File: config.mk
export PLATFORM = ihp-sg13g2
export DESIGN_NAME = vector_sweeper
export DESIGN_NICKNAME = d
export VERILOG_FILES = /design/src/rtl/exhaustive_equiv_checker_pkg.sv /design/src/rtl/exhaustive_equiv_checker_vector_sweeper.sv
export SDC_FILE = /design/constraint.sdc
export NUM_CORES = 1
export LEC_CHECK = 0
export BUFFER_PORTS_ARGS = -buffer_cell sg13g2_buf_2
export CORE_AREA = 18 18 81 84
export CTS_CLUSTER_SIZE = 5
export DETAILED_ROUTE_END_ITERATION = 8
export DIE_AREA = 0 0 99 102
export SLEW_MARGIN = 10
export SYNTH_ARGS = -nofsm -noshare
export SYNTH_HDL_FRONTEND = slang
export SYNTH_SLANG_ARGS = --single-unit
File: constraint.sdc
create_clock -name clk -period 0.8 [get_ports clk]
set_input_delay 0.04 -clock clk [delete_from_list [all_inputs] [get_ports clk]]
set_output_delay 0.04 -clock clk [all_outputs]
set_load 0.02 [all_outputs]
File: src/rtl/exhaustive_equiv_checker_pkg.sv
// Shared definitions for the exhaustive equivalence checker: state encodings
// and the counter-width helper.
package eqchk_defs;

    localparam logic [1:0] ST_IDLE   = 2'd0;
    localparam logic [1:0] ST_SETTLE = 2'd1;
    localparam logic [1:0] ST_CHECK  = 2'd2;
    localparam logic [1:0] ST_DONE   = 2'd3;

    typedef enum logic [1:0] {
        S_IDLE   = ST_IDLE,
        S_SETTLE = ST_SETTLE,
        S_CHECK  = ST_CHECK,
        S_DONE   = ST_DONE
    } state_t;

    // Bits needed to hold values 0..v-1, never less than one.
    function automatic int unsigned clog2(input int unsigned v);
        int unsigned r;
        r = 0;
        for (int unsigned i = 0; i < 32; i++) begin
            if ((64'd1 << i) < 64'(v)) begin
                r = i + 1;
            end
        end
        return (r == 0) ? 1 : r;
    endfunction

endpackage

File: src/rtl/exhaustive_equiv_checker_vector_sweeper.sv
// Vector counter plus per-vector settle timer; reports when the current vector
// may be sampled and whether it is the final (all-ones) vector.
module vector_sweeper
    import eqchk_defs::*;
#(
    parameter int unsigned WIDTH  = 3,
    parameter int unsigned SETTLE = 0
) (
    input  logic             clk,
    input  logic             rst,
    input  logic             i_load,
    input  logic             i_tick,
    input  logic             i_step,
    output logic [WIDTH-1:0] o_bits,
    output logic             o_sample_now,
    output logic             o_last_vec
);
    localparam int unsigned CW = clog2(SETTLE + 1);
    // SETTLE wait cycles precede the sampling cycle, so the timer reloads with SETTLE-1.
    localparam logic [CW-1:0] RELOAD = CW'((SETTLE == 0) ? 0 : SETTLE - 1);

    logic [WIDTH-1:0] r_bits;
    logic [CW-1:0]    r_cnt;

    always_ff @(posedge clk or posedge rst) begin
        if (rst) begin
            r_bits <= '0;
            r_cnt  <= '0;
        end else if (i_load) begin
            r_bits <= '0;
            r_cnt  <= RELOAD;
        end else if (i_step) begin
            r_bits <= r_bits + WIDTH'(1);
            r_cnt  <= RELOAD;
        end else if (i_tick && (r_cnt != '0)) begin
            r_cnt  <= r_cnt - CW'(1);
        end
    end

    assign o_bits       = r_bits;
    assign o_sample_now = (r_cnt == '0);
    assign o_last_vec   = &r_bits;

endmodule

==> impl_metrics.py, run 1 <==
metrics = {
    "timing": {
        "setup_tns_ps": 0,
        "drv_fanout": 0,
        "report.final.slew_viol_count": 0,
        "rsz0062_at_grt": "false",
        "slew_headroom_pct": 95.7,
        "finalHoldViolCount": 0,
        "fmax_ghz": 1.58,
        "tightest_slew_ps": 107,
        "fin_skew_ps": 1.28,
        "finalCritPeriodShare_pct": 79.1,
        "finalSetupViolations": 0,
        "whs_ps": 24.2,
        "min_period_ps": 633,
    },
    "job": {
        "maxCapViolCount": 0,
    },
    "status": {
        "status": "finished clean",
    },
    "clock_network": {
        "clock-root-buffer": "buf_2",
        "clk_pin_slew_worst_paths_ps": 30,
        "cts_buffers": 3,
        "clk_path_buf_depth": 2,
        "clk_latency_ps": 140,
        "cts-resized-gates": 0,
        "htreeDepth": 1,
        "clock-sinks": 4,
        "postCtsSetupRepairBufs": 0,
        "holdBufCountCts": 0,
        "cts_tree": "built",
    },
    "finish": {
        "design_area_um2": 421,
        "drive_gt1_share_pct": 42.9,
        "regArea_um2": 196,
        "final_cells": 28,
        "fillCellCount": 305,
        "multi_input_area_um2": 105,
        "antenna_cells": 0,
        "fin_nets": 35,
        "area_growth_pct": 34.9,
    },
    "routing": {
        "dr.first_iter.drc_count": 24,
        "wl_metal3_um": 548,
        "wl_metal4_um": 0,
        "dr.pass1.iters": 2,
        "ant_nets": 0,
        "wl_metal2_um": 168,
        "wl_per_cell_um": 25.6,
        "vias_per_cell": 4.93,
        "wl_um": 716,
        "vias": 138,
        "drc": 0,
    },
    "yosys": {
        "avgSynthCellArea_um2": 19.5,
        "ys_seq_elements": 4,
        "syn-num-nets": 21,
        "synth_cell_types": 9,
        "syn_area_um2": 312,
        "yosysTopAreaCell": "dfrbpq_1",
        "yosysSeqAreaShare_pct": 62.8,
        "netlist_top_cells_area": "dfrbpq_1 (63%), xor2_1 (9.3%), nor2_1 (7.0%)",
        "synthCells": 16,
        "yosys_warnings": 1,
        "synth_top_cell_area_share_pct": 62.8,
    },
    "die": {
        "dieHeight_um": 102,
        "taps": 0,
        "die-area_um2": 10100,
        "start_util_pct": 7.78,
        "placementRows": 17,
        "fp.dieW_um": 99,
        "coreArea_um2": 4010,
        "ioPinCount": 10,
    },
    "setup_path": {
        "worstSetupPathType": "flip-flop to output port",
        "startpoint_type": "flip-flop",
        "cp_max_fo": 5,
        "rr_startpoint": "o_bits[0]",
        "end_kind": "output port",
        "cp-startpoint": "o_bits[0]",
        "critical_path_required_ps": 760,
        "r2r_slack_ps": 190,
        "cp.arrival_ps": 590,
    },
    "global_route": {
        "grtUsageTotal_pct": 1.21,
        "grt.overflow.total": 0,
        "grt_antenna_before_repair": 0,
        "grt_max_degree": 6,
        "grt_pass1_wl_um": 1080,
        "first_global_vias": 150,
    },
    "place": {
        "place_area_um2": 394,
        "gp_congestion": 0.469,
        "io_buffers": 9,
        "hpwlAfterDp_um": 590,
        "dp.cells": 25,
    },
    "power_and_ir_drop": {
        "ir_drop_v": 0.00204,
        "powerDensity_nw_per_um2": 1090,
        "p_leak_uw": 0.225,
    },
    "min_path": {
        "hold_start": "i_tick",
        "min_path_type": "input port to flip-flop",
    },
}
## state kept, by name (all words and copies together), names as in the netlist
register  flops
o_bits        3
r_cnt         1
## critical path, stage by stage (launching register included)
cell and delay (ps):
dfrbpq_1 220, and3_1 140, buf_2 100
## per-stage QoR
stage / util (%) / setup slack, ps / power (uW)
floorplan: - / 159 / 309
global placement: 9.82 / 206 / 327
detailed placement: 9.82 / 191 / 329
CTS: 10.5 / 164 / 458
global route: 10.5 / 114 / 481
finish: 10.5 / 167 / 457
## placed cells by master (no fill, tap or decap), drive strengths merged
master	synthesis	layout
buf	0	12
dfrbpq	4	4
nor2	3	3
xor2	2	2
inv	2	2
nand2	1	1
nor4	1	1
xnor2	1	1
and3	1	1
nand3	1	1
## power breakdown
part / internal (uW) / total, uW / switching [uW]
Clock: 73.3 / 130 / 56.6
Sequential: 283 / 290 / 7.03
Combinational: 16.9 / 37.1 / 20.3
Total: 373 / 457 / 83.9
## kinds of logic (layout without fill, tap and decap cells)
| kind of cell | Yosys count | in the layout | share of synthesized area (%) |
|---|---|---|---|
| flip-flops | 4 | 4 | 62.8 |
| AND/OR/NAND/NOR | 7 | 7 | 19.8 |
| XOR/XNOR | 3 | 3 | 14.0 |
| buffers and inverters | 2 | 14 | 3.49 |
## path summary, 6_finish.rpt
path                              end  cells after the start
hold / removal                  r_cnt                      2
setup reg to reg            o_bits[2]                      3
hold reg to reg                 r_cnt                      2
min in group asynchronous   o_bits[1]                      2
max in group asynchronous   o_bits[0]                      2
setup / recovery           o_last_vec                      2
## synth_stat cells
library cell / instances
dfrbpq_1: 4
nor2_1: 3
inv_1: 2
xor2_1: 2
and3_1: 1
nand2_1: 1
nand3_1: 1
nor4_1: 1
xnor2_1: 1
## layer usage
metal | GRT usage, % | share of wire (%)
Metal4 | 0 | 0
Metal2 | 1.32 | 23
Metal5 | 0 | 0
Metal3 | 3.27 | 77
## layout make-up
type	instances	share of cell area, %
clock buffers	3	6.47
inverters	2	2.59
multi-input cells	10	25.0
flip-flops and latches	4	46.6
repair buffers	9	19.4
(Power assumes the default switching activity.)
==> run 2: changes to the inputs <==
Settings changed: ABC_AREA from default to 1.
==> run 2 against run 1 <==
Effect of this change:
- synthesized cell count is 31% higher
- sequential share of layout area is 2.1 points lower
- sequential power hardly changed
- routed wire length is 4.7% lower
- critical endpoint unchanged
- core utilization is 0.50 points higher
- sequential cell count stayed put
- register-to-register slack worse by 20 ps
==> impl_metrics.py, run 2 <==
metrics = {
    "routing": {
        "ant_nets": 0,
        "wl_per_cell_um": 20.7,
        "dr.first_iter.drc_count": 11,
        "dr.pass1.iters": 3,
        "drc": 0,
        "vias": 170,
        "vias_per_cell": 5.15,
        "wl_um": 682,
    },
    "die": {
        "fp.dieW_um": 99,
        "die-area_um2": 10100,
        "ioPinCount": 10,
        "taps": 0,
        "placementRows": 17,
        "dieHeight_um": 102,
        "start_util_pct": 8.28,
        "coreArea_um2": 4010,
    },
    "setup_path": {
        "critical_path_required_ps": 760,
        "crit_slowest_cell": "dfrbpq_1",
        "timing.rr.end": "o_bits[2]",
        "critical_path.max_stage_delay_ps": 240,
        "cp_max_fo": 6,
        "worstSetupPathType": "flip-flop to output port",
        "critical_path.cell_chain": "and3_1 -> buf_2",
        "critPathBufInv": 1,
        "crit_family": "flip-flops",
        "cp.arrival_ps": 620,
        "r2r_slack_ps": 170,
        "reg2reg_depth": 4,
        "rr_startpoint": "o_bits[0]",
        "critical_path.endpoint": "o_last_vec",
        "startpoint_type": "flip-flop",
        "cp-startpoint": "o_bits[0]",
        "end_kind": "output port",
        "crit_cells": 2,
    },
    "place": {
        "hpwlAfterDp_um": 552,
        "place_ws_ps": 188,
        "io_buffers": 9,
        "dp.cells": 30,
        "gp_congestion": 0.436,
    },
    "power_and_ir_drop": {
        "power.internal_uw": 365,
        "p_leak_uw": 0.224,
        "powerDensity_nw_per_um2": 990,
        "p_sw_uw": 70.9,
        "seqPwrFrac_pct": 65.7,
        "power_uw": 436,
        "ir_drop_v": 0.000307,
        "combPwrFrac_pct": 6.6,
        "clkPwrFrac_pct": 27.7,
        "swShare_pct": 16.2,
    },
    "yosys": {
        "synthCells": 21,
        "synth_comb_area_leader": "simple AND/OR/NAND/NOR gates",
        "muxShareOfSynthArea_pct": 0,
        "synth-simple-area-share_pct": 30.1,
        "ys_seq_elements": 4,
        "syn-num-nets": 26,
        "yosys_warnings": 1,
        "syn_area_um2": 332,
        "yosysTopAreaCell": "dfrbpq_1",
        "avgSynthCellArea_um2": 15.8,
        "synth_flop_cell": "dfrbpq_1",
        "synth_cell_types": 11,
        "synth_compound_area_share_pct": 2.73,
        "synth_most_common_cell": "inv_1",
        "synth_top_cell_area_share_pct": 59.0,
        "yosysSeqAreaShare_pct": 59.0,
        "synth_commonest_cells": "inv_1 (5), dfrbpq_1 (4), nand2_1 (3)",
        "synth_xor_area_share_pct": 0,
        "netlist_top_cells_area": "dfrbpq_1 (59%), inv_1 (8.2%), nand2_1 (6.6%)",
    },
    "timing": {
        "finalCritPeriodShare_pct": 82.3,
        "fin_skew_ps": 2.14,
        "slew_headroom_pct": 95.1,
        "finalHoldViolCount": 0,
        "min_period_ps": 658,
        "setup_slack_ps": 142,
        "setup_tns_ps": 0,
        "tightest_slew_ps": 122,
        "finalSetupViolations": 0,
        "fmax_ghz": 1.52,
        "report.final.slew_viol_count": 0,
        "drv_fanout": 0,
        "rsz0062_at_grt": "false",
    },
    "global_route": {
        "grt.metal4_usage_pct": 0,
        "first_global_vias": 172,
        "grt_max_degree": 7,
        "grt_use_metal3_pct": 1.64,
        "grt_pass1_wl_um": 993,
        "grt.overflow.total": 0,
        "grt_antenna_before_repair": 0,
        "grtUsageTotal_pct": 1.00,
        "grt_use_metal2_pct": 2.44,
        "top_usage_layer": "Metal2",
    },
    "clock_network": {
        "cts_buffers": 3,
        "holdBufCountCts": 0,
        "cts-resized-gates": 0,
        "clk_path_buf_depth": 2,
        "clock-sinks": 4,
        "cts_tree": "built",
        "clk_pin_slew_worst_paths_ps": 30,
        "clk_latency_ps": 130,
        "postCtsSetupRepairBufs": 0,
        "htreeDepth": 1,
        "clock-root-buffer": "buf_2",
    },
    "finish": {
        "layout_commonest_cell": "buf_2",
        "antenna_cells": 0,
        "fillCellCount": 307,
        "largest_register_ffs": 3,
        "final_util_pct": 11.0,
        "fin_nets": 40,
        "area_growth_pct": 32.8,
        "layout_common_cells": "buf_2 (12), inv_1 (5), dfrbpq_1 (4)",
        "final_cells": 33,
        "drive_gt1_share_pct": 36.4,
    },
    "min_path": {
        "min_path_type": "input port to flip-flop",
    },
    "job": {
        "maxCapViolCount": 0,
    },
    "status": {
        "status": "finished clean",
    },
}
run 2: cell types whose count changed after synthesis, sizes merged, moves of 2 or more:
cell and delta:
nor2b +2, nand2 +2, xor2 -2, inv +3, nor2 -2
run 2: logic make-up after synthesis:
family,Yosys count
AO/OA/AOI/OAI,1
buffers and inverters,5
flip-flops,4
AND/OR/NAND/NOR,11
run 2: layer usage:
layer	routed length, um	part of all wire (%)
Metal4	0	0
Metal5	0	0
Metal3	303	44
Metal2	378	55
run 2: power by group through the flow:
stage | Combinational [uW] | Clock (uW) | Sequential [uW]
after floorplan | 8.79 | 0 | 291
after global placement | 28.6 | 0 | 288
after detailed placement | 29.3 | 0 | 289
after CTS | 29.4 | 123 | 286
after global routing | 32.0 | 138 | 287
final | 28.8 | 121 | 287
run 2: final cells by class:
cell class,instances,area (um^2),area share [%]
flip-flops and latches,4,196,44.4
multi-input cells,12,109,24.7
repair buffers,9,81.6,18.5
clock buffers,3,27.2,6.17
inverters,5,27.2,6.17
run 2: worst min path at each step:
| stage | from | end | slack [ps] | cells past startpoint |
|---|---|---|---|---|
| 3_3_place_gp | i_tick | r_cnt | 160 | 2 |
| 2_1_floorplan | i_load | o_bits[0] | 100 | 1 |
| 4_1_cts | i_tick | r_cnt | 20 | 2 |
| 3_5_place_dp | i_tick | r_cnt | 170 | 2 |
| 5_1_grt | i_tick | r_cnt | 20 | 2 |
| 6_report | i_tick | r_cnt | 30 | 2 |
run 2: metrics by stage:
step                      hold slack (ps)  area, um^2
after floorplan                      98.7         332
after global placement                163         414
after detailed placement              165         414
after CTS                            23.8         441
after global routing                 21.2         441
final                                27.7         441
